===== config.mk =====
export PLATFORM = asap7
export DESIGN_NAME = riscv_clint_timer_flat
export DESIGN_NICKNAME = d
export VERILOG_FILES = /design/src/rtl/riscv_clint_timer_if.sv /design/src/rtl/riscv_clint_timer.sv /design/src/flat_wrapper.sv
export SDC_FILE = /design/constraint.sdc
export NUM_CORES = 1
export LEC_CHECK = 0
export BUFFER_PORTS_ARGS = -buffer_cell BUFx2_ASAP7_75t_R
export CAP_MARGIN = 20
export CORE_MARGIN = 2
export CORE_UTILIZATION = 39
export CORNER = BC
export CTS_CLUSTER_SIZE = 30
export DETAILED_ROUTE_END_ITERATION = 8
export PLACE_DENSITY = 0.65
export SLEW_MARGIN = 0
export SYNTH_ARGS = -nofsm -noshare
export SYNTH_HDL_FRONTEND = slang
export SYNTH_SLANG_ARGS = --single-unit

===== constraint.sdc =====
# times in ps, capacitances in fF
create_clock -name clk -period 900 [get_ports clk]
set_input_delay 180 -clock clk [delete_from_list [all_inputs] [get_ports clk]]
set_output_delay 180 -clock clk [all_outputs]
set_load 10 [all_outputs]

===== src/rtl/riscv_clint_timer_if.sv =====
// Register-port bundle between the load/store unit (master) and the CLINT timer (slave).
// Signals:
//   req_valid/req_ready  request handshake; a request is accepted when both are high
//   req_write            1 = write, 0 = read
//   req_addr             byte offset of the register
//   req_wdata            write data
//   resp_valid/resp_ready response handshake; the response is consumed when both are high
//   resp_rdata           read data (0 for writes and errors)
//   resp_error           access to an unmapped offset
interface riscv_clint_timer_if;
  logic        req_valid;
  logic        req_ready;
  logic        req_write;
  logic [4:0]  req_addr;
  logic [31:0] req_wdata;
  logic        resp_valid;
  logic        resp_ready;
  logic [31:0] resp_rdata;
  logic        resp_error;

  modport master (
    output req_valid, req_write, req_addr, req_wdata, resp_ready,
    input  req_ready, resp_valid, resp_rdata, resp_error
  );

  modport slave (
    input  req_valid, req_write, req_addr, req_wdata, resp_ready,
    output req_ready, resp_valid, resp_rdata, resp_error
  );
endinterface


===== src/rtl/riscv_clint_timer.sv =====
// CLINT-style machine timer and software-interrupt source.
// Holds the 64-bit mtime counter, the 64-bit mtimecmp compare value and the MSIP bit,
// and exposes them over a single-outstanding valid/ready register port.
// Ports:
//   clk         clock
//   rst_n       asynchronous reset, asserted HIGH (legacy name kept for the codebase)
//   bus         register port (slave side of riscv_clint_timer_if)
//   timer_intr  registered mtime >= mtimecmp (unsigned 64-bit), feeds mip.MTIP
//   sw_intr     MSIP bit, feeds mip.MSIP
// Register map (byte offsets): 0x00 MSIP, 0x08 MTIMECMP_LO, 0x0C MTIMECMP_HI,
//   0x10 MTIME_LO, 0x14 MTIME_HI. Everything else answers with resp_error.
// PRESCALE: clk cycles per mtime tick, 1..65535 (0 is not a legal setting).
module riscv_clint_timer #(
  parameter int unsigned PRESCALE = 1
) (
  input  logic                  clk,
  input  logic                  rst_n,
  riscv_clint_timer_if.slave    bus,
  output logic                  timer_intr,
  output logic                  sw_intr
);

  localparam logic [15:0] PRESCALE_LAST = 16'(PRESCALE - 1);

  logic [63:0] mtime_r;
  logic [63:0] mtimecmp_r;
  logic        msip_r;
  logic [15:0] pre_cnt_r;
  logic [31:0] hi_shadow_r;
  logic        resp_valid_r;
  logic [31:0] resp_rdata_r;
  logic        resp_error_r;
  logic        timer_intr_r;

  logic        accept_s;
  logic        wr_s;
  logic        tick_s;
  logic        sel_msip_s;
  logic        sel_cmp_lo_s;
  logic        sel_cmp_hi_s;
  logic        sel_time_lo_s;
  logic        sel_time_hi_s;
  logic [31:0] rd_mux_s;
  logic [31:0] rdata_s;
  logic        error_s;

  // A new request may enter whenever the response slot is empty or is being drained.
  assign bus.req_ready = !resp_valid_r || bus.resp_ready;
  assign accept_s      = bus.req_valid && bus.req_ready;
  assign wr_s          = accept_s && bus.req_write;
  assign tick_s        = (pre_cnt_r == PRESCALE_LAST);

  assign bus.resp_valid = resp_valid_r;
  assign bus.resp_rdata = resp_rdata_r;
  assign bus.resp_error = resp_error_r;
  assign timer_intr     = timer_intr_r;
  assign sw_intr        = msip_r;

  // Address decode and read-data selection from pre-update register values.
  always_comb begin
    sel_msip_s    = 1'b0;
    sel_cmp_lo_s  = 1'b0;
    sel_cmp_hi_s  = 1'b0;
    sel_time_lo_s = 1'b0;
    sel_time_hi_s = 1'b0;
    rd_mux_s      = 32'h0000_0000;
    error_s       = 1'b0;
    case (bus.req_addr)
      5'h00: begin
        sel_msip_s = 1'b1;
        rd_mux_s   = {31'h0000_0000, msip_r};
      end
      5'h08: begin
        sel_cmp_lo_s = 1'b1;
        rd_mux_s     = mtimecmp_r[31:0];
      end
      5'h0C: begin
        sel_cmp_hi_s = 1'b1;
        rd_mux_s     = mtimecmp_r[63:32];
      end
      5'h10: begin
        sel_time_lo_s = 1'b1;
        rd_mux_s      = mtime_r[31:0];
      end
      5'h14: begin
        // HI returns the snapshot taken by the last LO read, so LO-then-HI is atomic.
        sel_time_hi_s = 1'b1;
        rd_mux_s      = hi_shadow_r;
      end
      default: begin
        error_s  = 1'b1;
        rd_mux_s = 32'h0000_0000;
      end
    endcase
    if (bus.req_write) begin
      rdata_s = 32'h0000_0000;
    end else begin
      rdata_s = rd_mux_s;
    end
  end

  // mtime counter with prescaler; a software write to either half wins over the tick
  // and restarts the prescale phase.
  always_ff @(posedge clk or posedge rst_n) begin
    if (rst_n) begin
      mtime_r   <= 64'h0000_0000_0000_0000;
      pre_cnt_r <= 16'h0000;
    end else if (wr_s && sel_time_lo_s) begin
      mtime_r[31:0] <= bus.req_wdata;
      pre_cnt_r     <= 16'h0000;
    end else if (wr_s && sel_time_hi_s) begin
      mtime_r[63:32] <= bus.req_wdata;
      pre_cnt_r      <= 16'h0000;
    end else if (tick_s) begin
      mtime_r   <= mtime_r + 64'd1;
      pre_cnt_r <= 16'h0000;
    end else begin
      pre_cnt_r <= pre_cnt_r + 16'd1;
    end
  end

  // Software-writable state: mtimecmp halves, MSIP and the MTIME_HI read shadow.
  always_ff @(posedge clk or posedge rst_n) begin
    if (rst_n) begin
      mtimecmp_r  <= 64'hFFFF_FFFF_FFFF_FFFF;
      msip_r      <= 1'b0;
      hi_shadow_r <= 32'h0000_0000;
    end else begin
      if (wr_s && sel_cmp_lo_s) begin
        mtimecmp_r[31:0] <= bus.req_wdata;
      end else if (wr_s && sel_cmp_hi_s) begin
        mtimecmp_r[63:32] <= bus.req_wdata;
      end else begin
        mtimecmp_r <= mtimecmp_r;
      end
      if (wr_s && sel_msip_s) begin
        msip_r <= bus.req_wdata[0];
      end else begin
        msip_r <= msip_r;
      end
      if (accept_s && !bus.req_write && sel_time_lo_s) begin
        hi_shadow_r <= mtime_r[63:32];
      end else begin
        hi_shadow_r <= hi_shadow_r;
      end
    end
  end

  // Response slot: loaded on accept, held until the consumer takes it.
  always_ff @(posedge clk or posedge rst_n) begin
    if (rst_n) begin
      resp_valid_r <= 1'b0;
      resp_rdata_r <= 32'h0000_0000;
      resp_error_r <= 1'b0;
    end else if (accept_s) begin
      resp_valid_r <= 1'b1;
      resp_rdata_r <= rdata_s;
      resp_error_r <= error_s;
    end else if (bus.resp_ready) begin
      resp_valid_r <= 1'b0;
      resp_rdata_r <= 32'h0000_0000;
      resp_error_r <= 1'b0;
    end else begin
      resp_valid_r <= resp_valid_r;
      resp_rdata_r <= resp_rdata_r;
      resp_error_r <= resp_error_r;
    end
  end

  // Timer interrupt compares the current (pre-update) values, so it lags by one cycle.
  always_ff @(posedge clk or posedge rst_n) begin
    if (rst_n) begin
      timer_intr_r <= 1'b0;
    end else begin
      timer_intr_r <= (mtime_r >= mtimecmp_r);
    end
  end

endmodule

===== src/flat_wrapper.sv =====
// flat-port wrapper written by rule: the top's interface ports become plain ports
module riscv_clint_timer_flat 
#(
  parameter int unsigned PRESCALE = 1
)
  (clk, rst_n, timer_intr, sw_intr, bus_req_valid, bus_req_write, bus_req_addr, bus_req_wdata, bus_resp_ready, bus_req_ready, bus_resp_valid, bus_resp_rdata, bus_resp_error);
  riscv_clint_timer_if bus_i ();
  input  logic clk;
  input  logic rst_n;
  output logic timer_intr;
  output logic sw_intr;
  input wire logic [$bits(bus_i.req_valid)-1:0] bus_req_valid;
  input wire logic [$bits(bus_i.req_write)-1:0] bus_req_write;
  input wire logic [$bits(bus_i.req_addr)-1:0] bus_req_addr;
  input wire logic [$bits(bus_i.req_wdata)-1:0] bus_req_wdata;
  input wire logic [$bits(bus_i.resp_ready)-1:0] bus_resp_ready;
  output wire logic [$bits(bus_i.req_ready)-1:0] bus_req_ready;
  output wire logic [$bits(bus_i.resp_valid)-1:0] bus_resp_valid;
  output wire logic [$bits(bus_i.resp_rdata)-1:0] bus_resp_rdata;
  output wire logic [$bits(bus_i.resp_error)-1:0] bus_resp_error;
  assign bus_i.req_valid = bus_req_valid;
  assign bus_i.req_write = bus_req_write;
  assign bus_i.req_addr = bus_req_addr;
  assign bus_i.req_wdata = bus_req_wdata;
  assign bus_i.resp_ready = bus_resp_ready;
  assign bus_req_ready = bus_i.req_ready;
  assign bus_resp_valid = bus_i.resp_valid;
  assign bus_resp_rdata = bus_i.resp_rdata;
  assign bus_resp_error = bus_i.resp_error;
  riscv_clint_timer #(.PRESCALE(PRESCALE)) u_core (.clk(clk), .rst_n(rst_n), .bus(bus_i), .timer_intr(timer_intr), .sw_intr(sw_intr));
endmodule

===== asap7_excerpts/config.mk =====
# Excerpt of asap7/config.mk
# The design's config.mk overrides what is set with ?=.
export DONT_USE_CELLS          = *x1p*_ASAP7* *xp*_ASAP7*
export DONT_USE_CELLS          += SDF* ICG*
export IO_PLACER_H             ?= M4
export IO_PLACER_V             ?= M5
export MIN_ROUTING_LAYER       ?= M2
export MIN_CLK_ROUTING_LAYER   ?= M4
export MAX_ROUTING_LAYER       ?= M7

===== asap7_excerpts/tech.lef =====
# Excerpt of asap7/lef/asap7_tech_1x_201209.lef
LAYER M2
  TYPE ROUTING ;
  DIRECTION HORIZONTAL ;
  WIDTH 0.018 ;
  PITCH 0.045 0.036 ;
END M2
LAYER M3
  TYPE ROUTING ;
  DIRECTION VERTICAL ;
  PITCH 0.036 ;
  WIDTH 0.018 ;
END M3
LAYER M4
  TYPE ROUTING ;
  DIRECTION HORIZONTAL ;
  PITCH 0.048 ;
  WIDTH 0.024 ;
END M4
LAYER M5
  TYPE ROUTING ;
  DIRECTION VERTICAL ;
  PITCH 0.048 ;
  WIDTH 0.024 ;
END M5
LAYER M6
  TYPE ROUTING ;
  DIRECTION HORIZONTAL ;
  PITCH 0.064 ;
  WIDTH 0.032 ;
END M6
LAYER M7
  TYPE ROUTING ;
  DIRECTION VERTICAL ;
  PITCH 0.064 ;
  WIDTH 0.032 ;
  TYPE ROUTING ;
  DIRECTION VERTICAL ;
END M7
# Excerpt of asap7/lef/asap7sc7p5t_28_R_1x_220121a.lef
SITE asap7sc7p5t
  CLASS CORE ;
  SIZE 0.054 BY 0.270 ;
END asap7sc7p5t

===== asap7_excerpts/setRC.tcl =====
# Excerpt of asap7/setRC.tcl
# Resistance in kohm and capacitance in fF, per um of wire. Final timing uses extracted values instead.
set_layer_rc -layer M2 -resistance 4.62311E-02 -capacitance 1.84542E-01
set_layer_rc -layer M3 -resistance 3.63251E-02 -capacitance 1.53955E-01
set_layer_rc -layer M4 -resistance 2.03083E-02 -capacitance 1.89434E-01
set_layer_rc -layer M5 -resistance 1.93005E-02 -capacitance 1.71593E-01
set_layer_rc -layer M6 -resistance 1.18619E-02 -capacitance 1.76146E-01
set_layer_rc -layer M7 -resistance 1.25311E-02 -capacitance 1.47030E-01
set_wire_rc -signal -resistance 3.23151E-02 -capacitance 1.73323E-01
set_wire_rc -clock -resistance 5.13971E-02 -capacitance 1.44549E-01

===== asap7_excerpts/cells.lib =====
/* Excerpt of the cell library that the flow read, with its values unchanged. It holds, for a
   selection of cell families, the type with the most instances after synthesis (run 1). Some cells
   of the worst setup path after synthesis (run 1) are included. Some of that path's arcs have their
   delay table, with only the index points near the path's slews and loads. All files have the units
   and conditions of the first. Everything else is left out. */
/* asap7/lib/NLDM/asap7sc7p5t_AO_RVT_FF_nldm_211120.lib.gz */
library (asap7sc7p5t_AO_RVT_FF_nldm_211120) {
  delay_model : table_lookup;
  capacitive_load_unit (1,ff);
  leakage_power_unit : "1pW";
  time_unit : "1ps";
  voltage_unit : "1V";
  nom_temperature : 0;
  nom_voltage : 0.77;
  operating_conditions (PVT_0P77V_0C) {
    process : 1;
    temperature : 0;
    voltage : 0.77;
  }
  cell (AO21x1_ASAP7_75t_R) {
    area : 0.08748;
    leakage_power () {
      value : 82.0151;
    }
    pin (Y) {
      direction : output;
      function : "(A1 * A2) + (B)";
    }
    pin (A1) {
      direction : input;
      capacitance : 0.620008;
    }
    pin (A2) {
      direction : input;
      capacitance : 0.634173;
    }
    pin (B) {
      direction : input;
      capacitance : 0.634463;
    }
  }
}
/* asap7/lib/NLDM/asap7sc7p5t_INVBUF_RVT_FF_nldm_220122.lib.gz */
library (asap7sc7p5t_INVBUF_RVT_FF_nldm_211120) {
  lu_table_template (delay_template_7x7_x1) {
    variable_1 : input_net_transition;
    variable_2 : total_output_net_capacitance;
  }
  cell (BUFx2_ASAP7_75t_R) {
    area : 0.0729;
    pin (Y) {
      direction : output;
      function : "A";
      timing () {
        related_pin : "A";
        timing_sense : positive_unate;
        timing_type : combinational;
        cell_fall (delay_template_7x7_x1) {
          index_1 ("5, 10, 20");
          index_2 ("11.52, 23.04");
          values ( \
            "26.363, 39.8217", \
            "27.9712, 41.4448", \
            "31.066, 44.5322" \
          );
        }
      }
    }
    pin (A) {
      direction : input;
      capacitance : 0.577042;
    }
  }
  cell (INVx1_ASAP7_75t_R) {
    area : 0.04374;
    leakage_power () {
      value : 32.6162;
    }
    pin (Y) {
      direction : output;
      function : "!A";
    }
    pin (A) {
      direction : input;
      capacitance : 0.683716;
    }
  }
}
/* asap7/lib/NLDM/asap7sc7p5t_OA_RVT_FF_nldm_211120.lib.gz */
library (asap7sc7p5t_OA_RVT_FF_nldm_211120) {
  cell (OA21x2_ASAP7_75t_R) {
    area : 0.10206;
    leakage_power () {
      value : 118.393;
    }
    pin (Y) {
      direction : output;
      function : "(A1 * B) + (A2 * B)";
    }
    pin (A1) {
      direction : input;
      capacitance : 0.618357;
    }
    pin (A2) {
      direction : input;
      capacitance : 0.64849;
    }
    pin (B) {
      direction : input;
      capacitance : 0.636321;
    }
  }
}
/* asap7/lib/NLDM/asap7sc7p5t_SIMPLE_RVT_FF_nldm_211120.lib.gz */
library (asap7sc7p5t_SIMPLE_RVT_FF_nldm_250407) {
  lu_table_template (delay_template_7x7) {
    variable_1 : input_net_transition;
    variable_2 : total_output_net_capacitance;
  }
  cell (NAND2x1_ASAP7_75t_R) {
    area : 0.08748;
    cell_leakage_power : 73.0228;
    leakage_power () {
      value : 73.0228;
    }
    pin (Y) {
      direction : output;
      function : "(!A) + (!B)";
    }
    pin (A) {
      direction : input;
      capacitance : 1.07898;
    }
    pin (B) {
      direction : input;
      capacitance : 1.08055;
    }
  }
  cell (OR2x2_ASAP7_75t_R) {
    area : 0.08748;
    pin (Y) {
      direction : output;
      function : "(A) + (B)";
      timing () {
        related_pin : "B";
        timing_sense : positive_unate;
        timing_type : combinational;
        cell_fall (delay_template_7x7) {
          index_1 ("5, 10");
          index_2 ("1.44, 2.88");
          values ( \
            "16.225, 18.6723", \
            "17.7157, 20.1673" \
          );
        }
      }
    }
    pin (A) {
      direction : input;
      capacitance : 0.574119;
    }
    pin (B) {
      direction : input;
      capacitance : 0.572042;
    }
  }
}
/* asap7/lib/NLDM/asap7sc7p5t_SEQ_RVT_FF_nldm_220123.lib */
library (asap7sc7p5t_SEQ_RVT_FF_nldm_220123) {
  cell (DFFASRHQNx1_ASAP7_75t_R) {
    area : 0.37908;
    leakage_power () {
      value : 190.671;
    }
    pin (QN) {
      direction : output;
      function : "IQN";
    }
    pin (CLK) {
      direction : input;
      capacitance : 0.503152;
    }
    pin (D) {
      direction : input;
      capacitance : 0.623429;
    }
    pin (RESETN) {
      direction : input;
      capacitance : 0.802909;
    }
    pin (SETN) {
      direction : input;
      capacitance : 1.16446;
    }
    ff (IQN,IQNN) {
      clear : "!SETN";
      clocked_on : "CLK";
      next_state : "!D";
      preset : "!RESETN";
    }
  }
}

# Word-level counts from Yosys, hierarchy flattened
# Index checks and enable logic that the tools add are counted.
# op_classes
addsub	2
bitwise	2
eq_ne	5
n_reduce_logical	21
mux	20
order_cmp	1
# op_table
operator	count
two-way mux 32 bit	6
case mux 32 bit (5 select lines)	1
adder 64 x 1 -> 64 bit (second input constant)	1
>= comparator 64 bit	1
two-way mux 64 bit	1
two-way mux 16 bit	3
adder 16 x 1 -> 16 bit (second input constant)	1
logical NOT 16 bit	1
== test 5 x 4 -> 1 bit (second input constant)	2
== test 5 bit (second input constant)	2
logical AND 1 bit	9
two-way mux 1 bit	9
AND reduction 2 bit	3
nonzero test 2 bit	3
logical NOT 5 bit	1
OR reduction 5 bit	1
logical NOT 1 bit	2
!= test 2 x 1 -> 1 bit (second input constant)	1
NOT 1 bit	2
logical OR 1 bit	1
# word_totals
inputBits	42
out_inout_bits	37
ff_bits	212
elab_cells	62

# Logic depth before layout (Yosys ltp)
# Gate-level depths: netlist (run 1).
# depth
word_depth	7
depth_mapped	10
mapped_depth_nobuf	7

# Least setup slack after synthesis (run 1)
# OpenSTA, ideal clock, no wires.
# synth_timing
kind	input-to-output
start	input bus_resp_ready
end	output bus_req_ready
arrival_ps	220.8
required_time_ps	720.0
n_path_buf	1
path_stages	2
setup_slack_ps	499.2
path_cell_list	OR2x2 > BUFx2
# synth_via
elab_chain_len	1
# synth_lines
element	line	text
start: declaration	flat_wrapper.sv:16	input wire logic [$bits(bus_i.resp_ready)-1:0] bus_resp_ready;
logical OR 1 bit	riscv_clint_timer.sv:48	assign bus.req_ready = !resp_valid_r || bus.resp_ready;
end: declaration	flat_wrapper.sv:17	output wire logic [$bits(bus_i.req_ready)-1:0] bus_req_ready;
# No other way between the ends.

# Final worst setup path (run 1)
# layout_timing
start	input bus_req_addr[2]
end	register u_core.mtime_r[55]
# layout_via
elab_chain_len	5
word_cells_on_any_way	10
classes_between	eq/ne (2); mux (3); bitwise (1); reduce/logical (4)
# layout_lines
element	line	text
start: declaration	flat_wrapper.sv:14	input wire logic [$bits(bus_i.req_addr)-1:0] bus_req_addr;
== test 5 bit	riscv_clint_timer.sv:68	case (bus.req_addr)
two-way mux 1 bit	riscv_clint_timer.sv:68	
logical AND 1 bit, on equally long branches	riscv_clint_timer.sv:111, riscv_clint_timer.sv:108	
nonzero test 2 bit (no line) or NOT 1 bit (tied branches)	--	
AND reduction 2 bit (no line)	--	
end signal: assignment	riscv_clint_timer.sv:112	mtime_r[63:32] <= bus.req_wdata;
end signal: assignment	riscv_clint_timer.sv:115	mtime_r <= mtime_r + 64'd1;
end: declaration	riscv_clint_timer.sv:25	logic [63:0] mtime_r;
# Several ways; a longest one is shown, not always the timed one.
# A chain may end at the register's enable or synchronous reset.

# The excerpt's cells in the synthesized netlist (run 1)
# synth_cell_usage
lib_cell	count	area_um2
DFFASRHQNx1	212	80.365
INVx1	130	5.686
OA21x2	127	12.962
NAND2x1	121	10.585
AO21x1	102	8.923
BUFx2	83	6.051
OR2x2	17	1.487
types not in the excerpt (31)	473	58.305
total	1265	184.364

# Cell delays on the worst setup path before layout (run 1)
# OpenSTA, ideal clock, no wires.
# synth_path_start
kind	input-to-output
input_arrival_ps	180.0
# synth_arcs
lib_cell	pins	edges	input_slew_ps	load_cap_fF	cell_delay_ps	t_out_ps
OR2x2	B to Y	fall to fall	0.0	0.58	13.3	193.3
BUFx2	A to Y	fall to fall	6.2	12.16	27.5	220.8
# synth_capture
arrival_ps	220.8
required_time_ps	720.0
setup_slack_ps	499.2

==> results of run 1 <==
-- worst min path at each step --
stage / start / endpoint / slack, ps / cells past startpoint
after floorplan: u_core.bus.resp_rdata[0]$_DFFE_PP0P_ / u_core.bus.resp_rdata[0]$_DFFE_PP0P_ / 37 / 1
after global placement: u_core.bus.resp_rdata[30]$_DFFE_PP0P_ / u_core.bus.resp_rdata[30]$_DFFE_PP0P_ / 39 / 1
after detailed placement: u_core.bus.resp_rdata[15]$_DFFE_PP0P_ / u_core.bus.resp_rdata[15]$_DFFE_PP0P_ / 39 / 1
after CTS: u_core.bus.resp_rdata[16]$_DFFE_PP0P_ / u_core.bus.resp_rdata[16]$_DFFE_PP0P_ / 39 / 1
after global routing: u_core.bus.resp_rdata[15]$_DFFE_PP0P_ / u_core.bus.resp_rdata[15]$_DFFE_PP0P_ / 40 / 1
final: u_core.bus.resp_rdata[26]$_DFFE_PP0P_ / u_core.bus.resp_rdata[26]$_DFFE_PP0P_ / 39 / 1
-- cell type report --
cell class              instances  area share [%]
repair buffers                 88            3.25
well taps                     158            2.26
multi-input cells             838            45.2
flip-flops and latches        212            39.4
clock buffers                  19            2.47
tie cells                     212            4.55
inverters                     130            2.80
clock inverters                 1          0.0358
-- state kept, by name (all words and copies together) (netlist names), 16 cells and up --
| register | flops |
|---|---|
| u_core.mtime_r | 64 |
| u_core.mtimecmp_r | 64 |
| u_core.bus.resp_rdata | 32 |
| u_core.hi_shadow_r | 32 |
| u_core.pre_cnt_r | 16 |
-- synth_stat cells (19+ instances only) --
cell type	instances
BUFx2	83
OA21x2	127
AO21x1	102
NAND2x1	121
INVx1	130
OA222x2	37
DFFASRHQNx1	212
OAI22x1	42
OA211x2	24
XNOR2x2	39
OR4x1	20
AND3x1	31
OR3x1	42
AO22x1	23
OAI21x1	19
AND2x2	68
-- logic make-up (layout without fill, tap and decap cells) --
logic type / after synthesis / after routing
fa+ha+maj: 7 / 7
simple gates: 345 / 345
xor+xnor: 49 / 49
buf+inv: 214 / 238
other cells: 1 / 212
compound gates: 437 / 437
flops: 212 / 212
-- routing by layer --
layer | part of all wire (%) | wire, um
M7 | 0 | 0
M6 | 0 | 0
M5 | 2.8 | 121
M4 | 8.8 | 389
M3 | 51 | 2230
M2 | 38 | 1660
-- per-stage QoR --
| stage | std cells | total power [mW] | setup slack, ps |
|---|---|---|---|
| after floorplan | 1476 | 0.589 | 99.1 |
| final | 1658 | 0.893 | 328 |
| after global placement | 1638 | 0.613 | 284 |
| after global routing | 1658 | 0.918 | 321 |
| after CTS | 1658 | 0.894 | 345 |
| after detailed placement | 1638 | 0.615 | 282 |
-- where the power goes --
| part | switching, mW | internal, mW | leakage, nW | total, mW |
|---|---|---|---|---|
| logic | 0.0981 | 0.119 | 80.0 | 0.217 |
| clock network | 0.126 | 0.155 | 5.00 | 0.281 |
| registers | 0.0582 | 0.336 | 25.0 | 0.394 |
| total | 0.282 | 0.611 | 110 | 0.893 |
==> run metrics, run 1 <==
power per cell area 4380 nW/um^2; number of diodes 0; slowest CP cell NAND2x1; post-route cell area 204 sq um; Fin. Hold Viols 0; Setup crit end u_core.mtime_r[55]$_DFFE_PP0P_; worst skew pair latency 65 ps; final setup fails 0; FMAX 1750 MHz; GRT Overall Usage 7.66%; synth top area cells DFFASRHQNx1, OA21x2, NAND2x1, AO21x1, OA222x2; largest family of logic cells by synthesized area compound AO/OA/AOI/OAI gates; status complete, no violations; Min Clock Period, post-route 572 ps; crit-path most repeated cell NAND2x1; Synth top area share 43.6%; via/cell ratio around 8.1; Syn Std Cell Area around 180 sq um; area leader, netlist DFFASRHQNx1; r2r setup slk 501 ps; MaxCap Viol Count 0; hold_buf cts 0; Slew @ Worst Pin 264 ps; register area 80.4 sq um; Routed Antenna Nets 0; Worst Hold Class flop to flop; adder-cell share of the synthesized area 0.498%; dominant synthesized flop cell DFFASRHQNx1; clock skew 6.79 ps; Worst setup SP type input port; Seq cells post-synth 212; CP Launch Point bus_req_addr[2]; DR DRC count 0; total gr overflow 0; Global Route M2 Usage 18.3%; critical path class input port to flop; CP cell instances BUFx2 > BUFx3 > OR4x1 > INVx1 > NAND2x1 > OR2x2 > NAND2x1 > OA21x2 > AO21x1; starting density of the core between 30% and 40%; register area share after synthesis 43.6%; distinct cell type count after synthesis 38; WL/cell 2.65 um; largest stage delay on the critical path between 100 and 150 ps; Area Overhead vs Synth 10.5%; CTS resizes 0; FF-to-FF path depth 7; Inserted Clock Buffers 14; Critical Path Stages 9; routed wire length 4400 um; Slew headroom 17.4%; vias in the first global route ~12000; simple-gate area share of the yosys netlist around 17%; CP max FO 38; pin count of the biggest net entering global routing 108; Compound-Gate Fraction of Synth Area 28.1%; layout cell share with drive strength beyond 1 30.7%; Synth Warn # 1; M4 Use GR 1.24%; final setup TNS 0 ps; fin nets around 1500; crit path capture type flop; root cell of the clock tree BUFx8; Syn Area/Cell approximately 0.15 sq um; Die H 25.7 um; clk slew on worst S/H paths between 10 and 15 ps; Filler Cell Count approximately 2300; Worst path top cell family by delay simple AND/OR/NAND/NOR gates; Fin Hold WS slightly below 40 ps; total I/O pin count between 70 and 80; floorplan core area 462 sq um; CTS H-tree lvls 1; CTS tree built; R2R Path End u_core.mtime_r[62]$_DFFE_PP0P_; worst vdd ir ~2300 uV; most frequent cells in the layout DFFASRHQNx1, TIEHIx1, INVx1; Placement Rows 79; CP arrival around 620 ps; final max-slew violation count 0; Die Wd 25.7 um; post-synthesis xor/xnor area fraction 4.26%; DIE AREA approximately 660 sq um; DP Wirelength 3050 um; M3 usage 16.2%; Leak 110 nW; Bufs on Longest Clock Path 3; total number of vias ~13000; # port buffers 78; Worst Path Required 946 ps; cell count after synthesis around 1300; Placement Cell Area 199 sq um; global-route wire length before repair 6710 um; gr busiest metal M2; ys async rst share between 90% and 100%; period utilisation layout 63.6%; Critical R2R Launch u_core.mtime_r[2]$_DFFE_PP0P_; multi-input combinational cell area 92.1 sq um; final core occ 44.1%; Post-CTS Setup Bufs 0; RSZ-0062 raised after global routing no; worst path buffer plus inverter count 3; clk sinks between 200 and 250; first drt pass iteration count 4; Placer Congestion slightly below 0.6; initial DRC count 371
Power figures use the tool's default switching activity.
==> run 2: changes to the inputs <==
- PLACE_DENSITY: 0.65 -> 0.67
- clock period: 900 -> 490 ps (I/O delays scaled with it)
==> run 2 against run 1 <==
Count of clock-buffer cells in the layout is the same. Critical path type is now flop to flop. First-iteration DRC count unchanged. Power rose by 88%. Global-route usage grew 0.071 points. Core utilization rose by 0.39 points. Wire length up 1.3%. Worst setup slack lost 220 ps. Sequential power up 84%. Critical path depth is 2 lower. Sequential share of layout area is 0.35 points lower. Clock power increased by 98%.
==> run metrics, run 2 (synthesis gave the netlist of run 1 again) <==
number of diodes 0 (unchanged); Placer Congestion 0.591 (+2.5%); sequential share of power 43.1% (-1.1 points); DIE AREA 663 sq um (unchanged); total number of vias 13600 (+1.2%); via/cell ratio 8.11 (+0.34%); Routed Antenna Nets 0 (unchanged); P_sw 0.538 mW (+91%); # port buffers 78 (unchanged); root cell of the clock tree BUFx8; register area 80.4 sq um (unchanged); routed wire length 4460 um (+1.3%); fin nets 1549 (+0.72%); Worst setup SP type flop; CTS H-tree lvls 1 (unchanged); most frequent cells in the layout DFFASRHQNx1, TIEHIx1, INVx1; Leak 112 nW (+2.3%); CP max FO 14 (-63%); Post-CTS Setup Bufs 0 (unchanged); GRT Overall Usage 7.73% (+0.071 points); multi-input combinational cell area 92.1 sq um (unchanged); clock skew 6.94 ps (+0.146 ps); DP Wirelength 3180 um (+4.4%); vias in the first global route 12000 (+2.0%); Sw Ratio 32.0% (+0.45 points); total I/O pin count 79 (unchanged); critical path class flop to flop; CP arrival 430 ps (-188 ps); CP cell instances OR5x1 > OR5x1 > OR4x1 > OR5x1 > OR4x1 > OA33x2 > OAI22x1; Placement Rows 79 (unchanged); internal power 1.14 mW (+87%); first drt pass iteration count 4 (unchanged); pin count of the biggest net entering global routing 59 (-45%); initial DRC count 371 (unchanged); power per cell area 8170 nW/um^2 (+87%); slowest CP cell OR5x1; CTS tree built; WL/cell 2.66 um (+0.43%); Fin Hold WS 38.5 ps (-0.328 ps); layout cell share with drive strength beyond 1 31.4% (+0.69 points); hold_buf cts 0 (unchanged); top flop regs u_core.mtime_r x64, u_core.mtimecmp_r x64; Slew @ Worst Pin 191 ps (-73.5 ps); period utilisation layout 77.6%; clk slew on worst S/H paths 16 ps (+4 ps); CTS resizes 0 (unchanged); Comb pwr share 23.8% (-0.5 points); Fin. Hold Viols 0 (unchanged); DR DRC count 0 (unchanged); Bufs on Longest Clock Path 3 (unchanged); Worst Path Required 540 ps (-406 ps); starting density of the core 39.9% (unchanged); MaxCap Viol Count 0 (unchanged); worst skew pair latency 64 ps (about the same); crit-path most repeated cell OR5x1; Clk network pwr share 33.1% (+1.6 points); RSZ-0062 raised after global routing no; Min Clock Period, post-route 380 ps; Die Wd 25.7 um (unchanged); Worst Hold Class flop to flop; floorplan core area 462 sq um (unchanged); global-route wire length before repair 6770 um (+0.88%); final setup fails 0 (unchanged); FMAX 2630 MHz; Filler Cell Count 2307 (-1.7%); status complete, no violations; Die H 25.7 um (unchanged); clk sinks 212 (unchanged); Slew headroom 40.4% (+23 points); crit path capture type flop; Inserted Clock Buffers 14 (unchanged); largest stage delay on the critical path 68 ps (-53 ps); worst vdd ir 5870 uV (+150%); Area Overhead vs Synth 11.5%; final setup TNS 0 ps (unchanged); total gr overflow 0 (unchanged); final max-slew violation count 0 (unchanged)
==> run 2: cell types whose count changed in the layout (fill, tap and decap cells not counted), sizes merged <==
cell,previous run,this run
BUF,107,118
INV,131,135
==> run 2: final timing paths <==
kind	startpoint	end	slack [ps]	depth (start not counted)
setup / recovery	u_core.mtime_r[1]$_DFFE_PP0P_	u_core.mtime_r[62]$_DFFE_PP0P_	110	7
hold / removal	u_core.bus.resp_rdata[29]$_DFFE_PP0P_	u_core.bus.resp_rdata[29]$_DFFE_PP0P_	39	1
setup reg to reg	u_core.mtime_r[1]$_DFFE_PP0P_	u_core.mtime_r[62]$_DFFE_PP0P_	110	7
hold reg to reg	u_core.bus.resp_rdata[29]$_DFFE_PP0P_	u_core.bus.resp_rdata[29]$_DFFE_PP0P_	39	1
max in group asynchronous	rst_n	u_core.mtimecmp_r[58]$_DFFE_PP1P_	296	3
min in group asynchronous	rst_n	u_core.bus.resp_valid$_DFFE_PP0P_	43	2
==> run 2: power by group through the flow <==
stage	Combinational, mW	Clock (mW)	Sequential [mW]
floorplan	0.367	0	0.710
global placement	0.394	0	0.734
detailed placement	0.397	0	0.735
CTS	0.399	0.559	0.723
global route	0.417	0.579	0.729
finish	0.400	0.556	0.724
==> run 2: stage by stage <==
| stage | total power, mW | utilization (%) | area, sq um | instances | setup slack [ps] |
|---|---|---|---|---|---|
| 4_1_cts | 1.68 | 44.5 | 206 | 1673 | 115 |
| 3_5_place_dp | 1.13 | 43.3 | 200 | 1649 | 104 |
| 5_1_grt | 1.72 | 44.5 | 206 | 1673 | 101 |
| 6_report | 1.68 | 44.5 | 206 | 1673 | 110 |
| 3_3_place_gp | 1.13 | 43.3 | 200 | 1649 | 107 |
| 2_1_floorplan | 1.08 | - | 194 | 1476 | 77.9 |
==> run 2: final cells by class <==
cell class	instances	area share [%]
multi-input cells	838	44.8
flip-flops and latches	212	39.1
tie cells	212	4.51
repair buffers	99	3.80
inverters	130	2.79
clock buffers	19	2.55
well taps	158	2.24
clock inverters	5	0.213
==> run 2: routing by layer <==
| metal | GRT usage, % | routed length, um | vias up |
|---|---|---|---|
| M4 | 1.51 | 431 | 81 |
| M1 | - | - | 4770 |
| M6 | 0 | 0 | 0 |
| M2 | 18.4 | 1650 | 7881 |
| M5 | 1.47 | 121 | 0 |
| M3 | 16.1 | 2260 | 829 |
| M7 | 0 | 0 | - |
==> run 2: critical path: cells and delay by family (launching register included) <==
kind	cells	cell delay, ps
and+or+nand+nor	5	265
AOI/OAI and AO/OA	2	38
DFF	1	55
==> run 3: changes to the inputs <==
- PLACE_DENSITY: 0.67 -> 0.65
- clock period: 490 -> 350 ps (I/O delays scaled with it)
==> run 3 against run 2 <==
Worst setup slack worse by 81 ps. Fmax up 18%. Sequential power grew 38%. Design area grew 1.0%. Non-clock buffer count rose by 28. Highest routed layer unchanged.
==> run metrics, run 3 (synthesis gave the netlist of run 1 again) <==
clk sinks 212 (unchanged); Sw Ratio 32.0% (about the same); Inserted Clock Buffers 14 (unchanged); Die H 25.7 um (unchanged); period utilisation layout 91.9% (+14 points); MaxCap Viol Count 0 (unchanged); routed wire length 4510 um (+1.2%); Slew headroom 59.6% (+19 points); Bufs on Longest Clock Path 3 (unchanged); global-route wire length before repair 6830 um (+0.87%); root cell of the clock tree BUFx8; total I/O pin count 79 (unchanged); Worst path top cell family by delay simple AND/OR/NAND/NOR gates; Slew @ Worst Pin 129 ps (-61.4 ps); GRT Overall Usage 7.87% (+0.13 points); hold_buf cts 0 (unchanged); final setup fails 0 (unchanged); Worst Hold Class input port to async pin; starting density of the core 39.9% (unchanged); worst vdd ir 6690 uV (+14%); critical path class flop to flop; Die Wd 25.7 um (unchanged); fin nets 1577 (+1.8%); largest stage delay on the critical path 57 ps (-12 ps); layout cell share with drive strength beyond 1 32.6% (+1.2 points); total number of vias 13600 (+0.63%); worst path buffer plus inverter count 1 (+1); sequential share of power 42.9% (-0.2 points); floorplan core area 462 sq um (unchanged); status complete, no violations; # port buffers 78 (unchanged); most frequent cells in the layout DFFASRHQNx1, TIEHIx1, INVx1; total gr overflow 0 (unchanged); CP arrival 379 ps (-51 ps); RSZ-0062 raised after global routing no; Post-CTS Setup Bufs 0 (unchanged); DP Wirelength 3310 um (+4.1%); Clk network pwr share 31.7% (-1.4 points); r2r setup slk 28 ps (-81 ps); routed wl M3 2290 um (+1.2%); final max-slew violation count 0 (unchanged); number of diodes 0 (unchanged); clock skew 9.07 ps (+2.13 ps); CTS resizes 0 (unchanged); Leak 115 nW (+2.6%); via/cell ratio 8.03 (-0.97%); Area Overhead vs Synth 12.7%; Placement Rows 79 (unchanged); initial DRC count 260 (-30%); CP cell instances OR5x1 > OR5x1 > OR4x1 > BUFx3 > OR3x2 > OR4x1 > OA33x2 > OA211x2; final setup TNS 0 ps (unchanged); wire length on M2 1670 um (+1.5%); clk slew on worst S/H paths 22 ps (+6 ps); top flop regs u_core.mtime_r x64, u_core.mtimecmp_r x64; worst skew pair latency 66 ps (+2 ps); CTS H-tree lvls 1 (unchanged); final core occ 45.0% (+0.46 points); Fin. Hold Viols 0 (unchanged); slowest CP cell DFFASRHQNx1; P_sw 0.744 mW (+38%); R2R Path End u_core.mtime_r[46]$_DFFE_PP0P_; pin count of the biggest net entering global routing 65 (+10%); CTS tree built; Critical R2R Launch u_core.mtime_r[1]$_DFFE_PP0P_; CP max FO 11 (-3); power per cell area 11200 nW/um^2 (+37%); Placer Congestion 0.587 (-0.52%); Routed Antenna Nets 0 (unchanged); Comb pwr share 25.4% (+1.6 points); Setup crit end u_core.mtime_r[46]$_DFFE_PP0P_; vias in the first global route 12000 (-0.37%); Worst Path Required 407 ps (-132 ps); first drt pass iteration count 4 (unchanged); Min Clock Period, post-route 322 ps (-58.7 ps); Total Power 2.32 mW (+38%); internal power 1.58 mW (+38%); Critical Path Stages 8 (+1); FMAX 3110 MHz (+18%); FF-to-FF path depth 8 (+1); Worst setup SP type flop; crit path capture type flop; DR DRC count 0 (unchanged); WL/cell 2.65 um (-0.37%); DIE AREA 663 sq um (unchanged); CP Launch Point u_core.mtime_r[1]$_DFFE_PP0P_; M4 Wirelength 443 um (+2.8%)
run 3: per-layer routing:
metal	global-route usage, %	part of all wire, %
M2	18.5	37
M5	1.38	2.5
M7	0	0
M3	16.6	51
M4	1.67	9.8
M6	0	0
run 3: power by group through the flow:
stage                     Sequential (mW)  Clock, mW  Combinational [mW]
after CTS                           0.997      0.740               0.588
after detailed placement             1.01          0               0.585
final                               0.997      0.738               0.589
after floorplan                     0.992          0               0.513
after global placement               1.01          0               0.582
after global routing                 1.00      0.765               0.614
run 3: metrics by stage:
| step | setup WS (ps) | cell area, sq um | hold slack [ps] | cells |
|---|---|---|---|---|
| after global placement | 38.5 | 202 | 38.3 | 1677 |
| final | 28.4 | 208 | 11.8 | 1700 |
| after CTS | 32.6 | 208 | 16.8 | 1700 |
| after floorplan | 43.8 | 194 | 37.3 | 1476 |
| after global routing | 22.4 | 208 | 8.91 | 1700 |
| after detailed placement | 37.7 | 202 | 38.4 | 1677 |
run 3: how the worst min path moves through the flow:
stage	from	to	cells past startpoint
finish	rst_n	u_core.bus.resp_valid$_DFFE_PP0P_	2
global placement	u_core.bus.resp_rdata[7]$_DFFE_PP0P_	u_core.bus.resp_rdata[7]$_DFFE_PP0P_	1
global route	rst_n	u_core.bus.resp_valid$_DFFE_PP0P_	2
floorplan	u_core.bus.resp_rdata[0]$_DFFE_PP0P_	u_core.bus.resp_rdata[0]$_DFFE_PP0P_	1
detailed placement	u_core.bus.resp_rdata[8]$_DFFE_PP0P_	u_core.bus.resp_rdata[8]$_DFFE_PP0P_	1
CTS	rst_n	u_core.bus.resp_valid$_DFFE_PP0P_	2
run 3: cell type report:
type,instances,area (sq um)
Clock buffer,21,5.07
Clock inverter,2,0.175
Fill cell,2318,254
Inverter,130,5.74
Multi-Input combinational cell,838,92.1
Sequential cell,212,80.4
Tap cell,158,4.61
Tie cell,212,9.27
Timing Repair Buffer,127,10.4
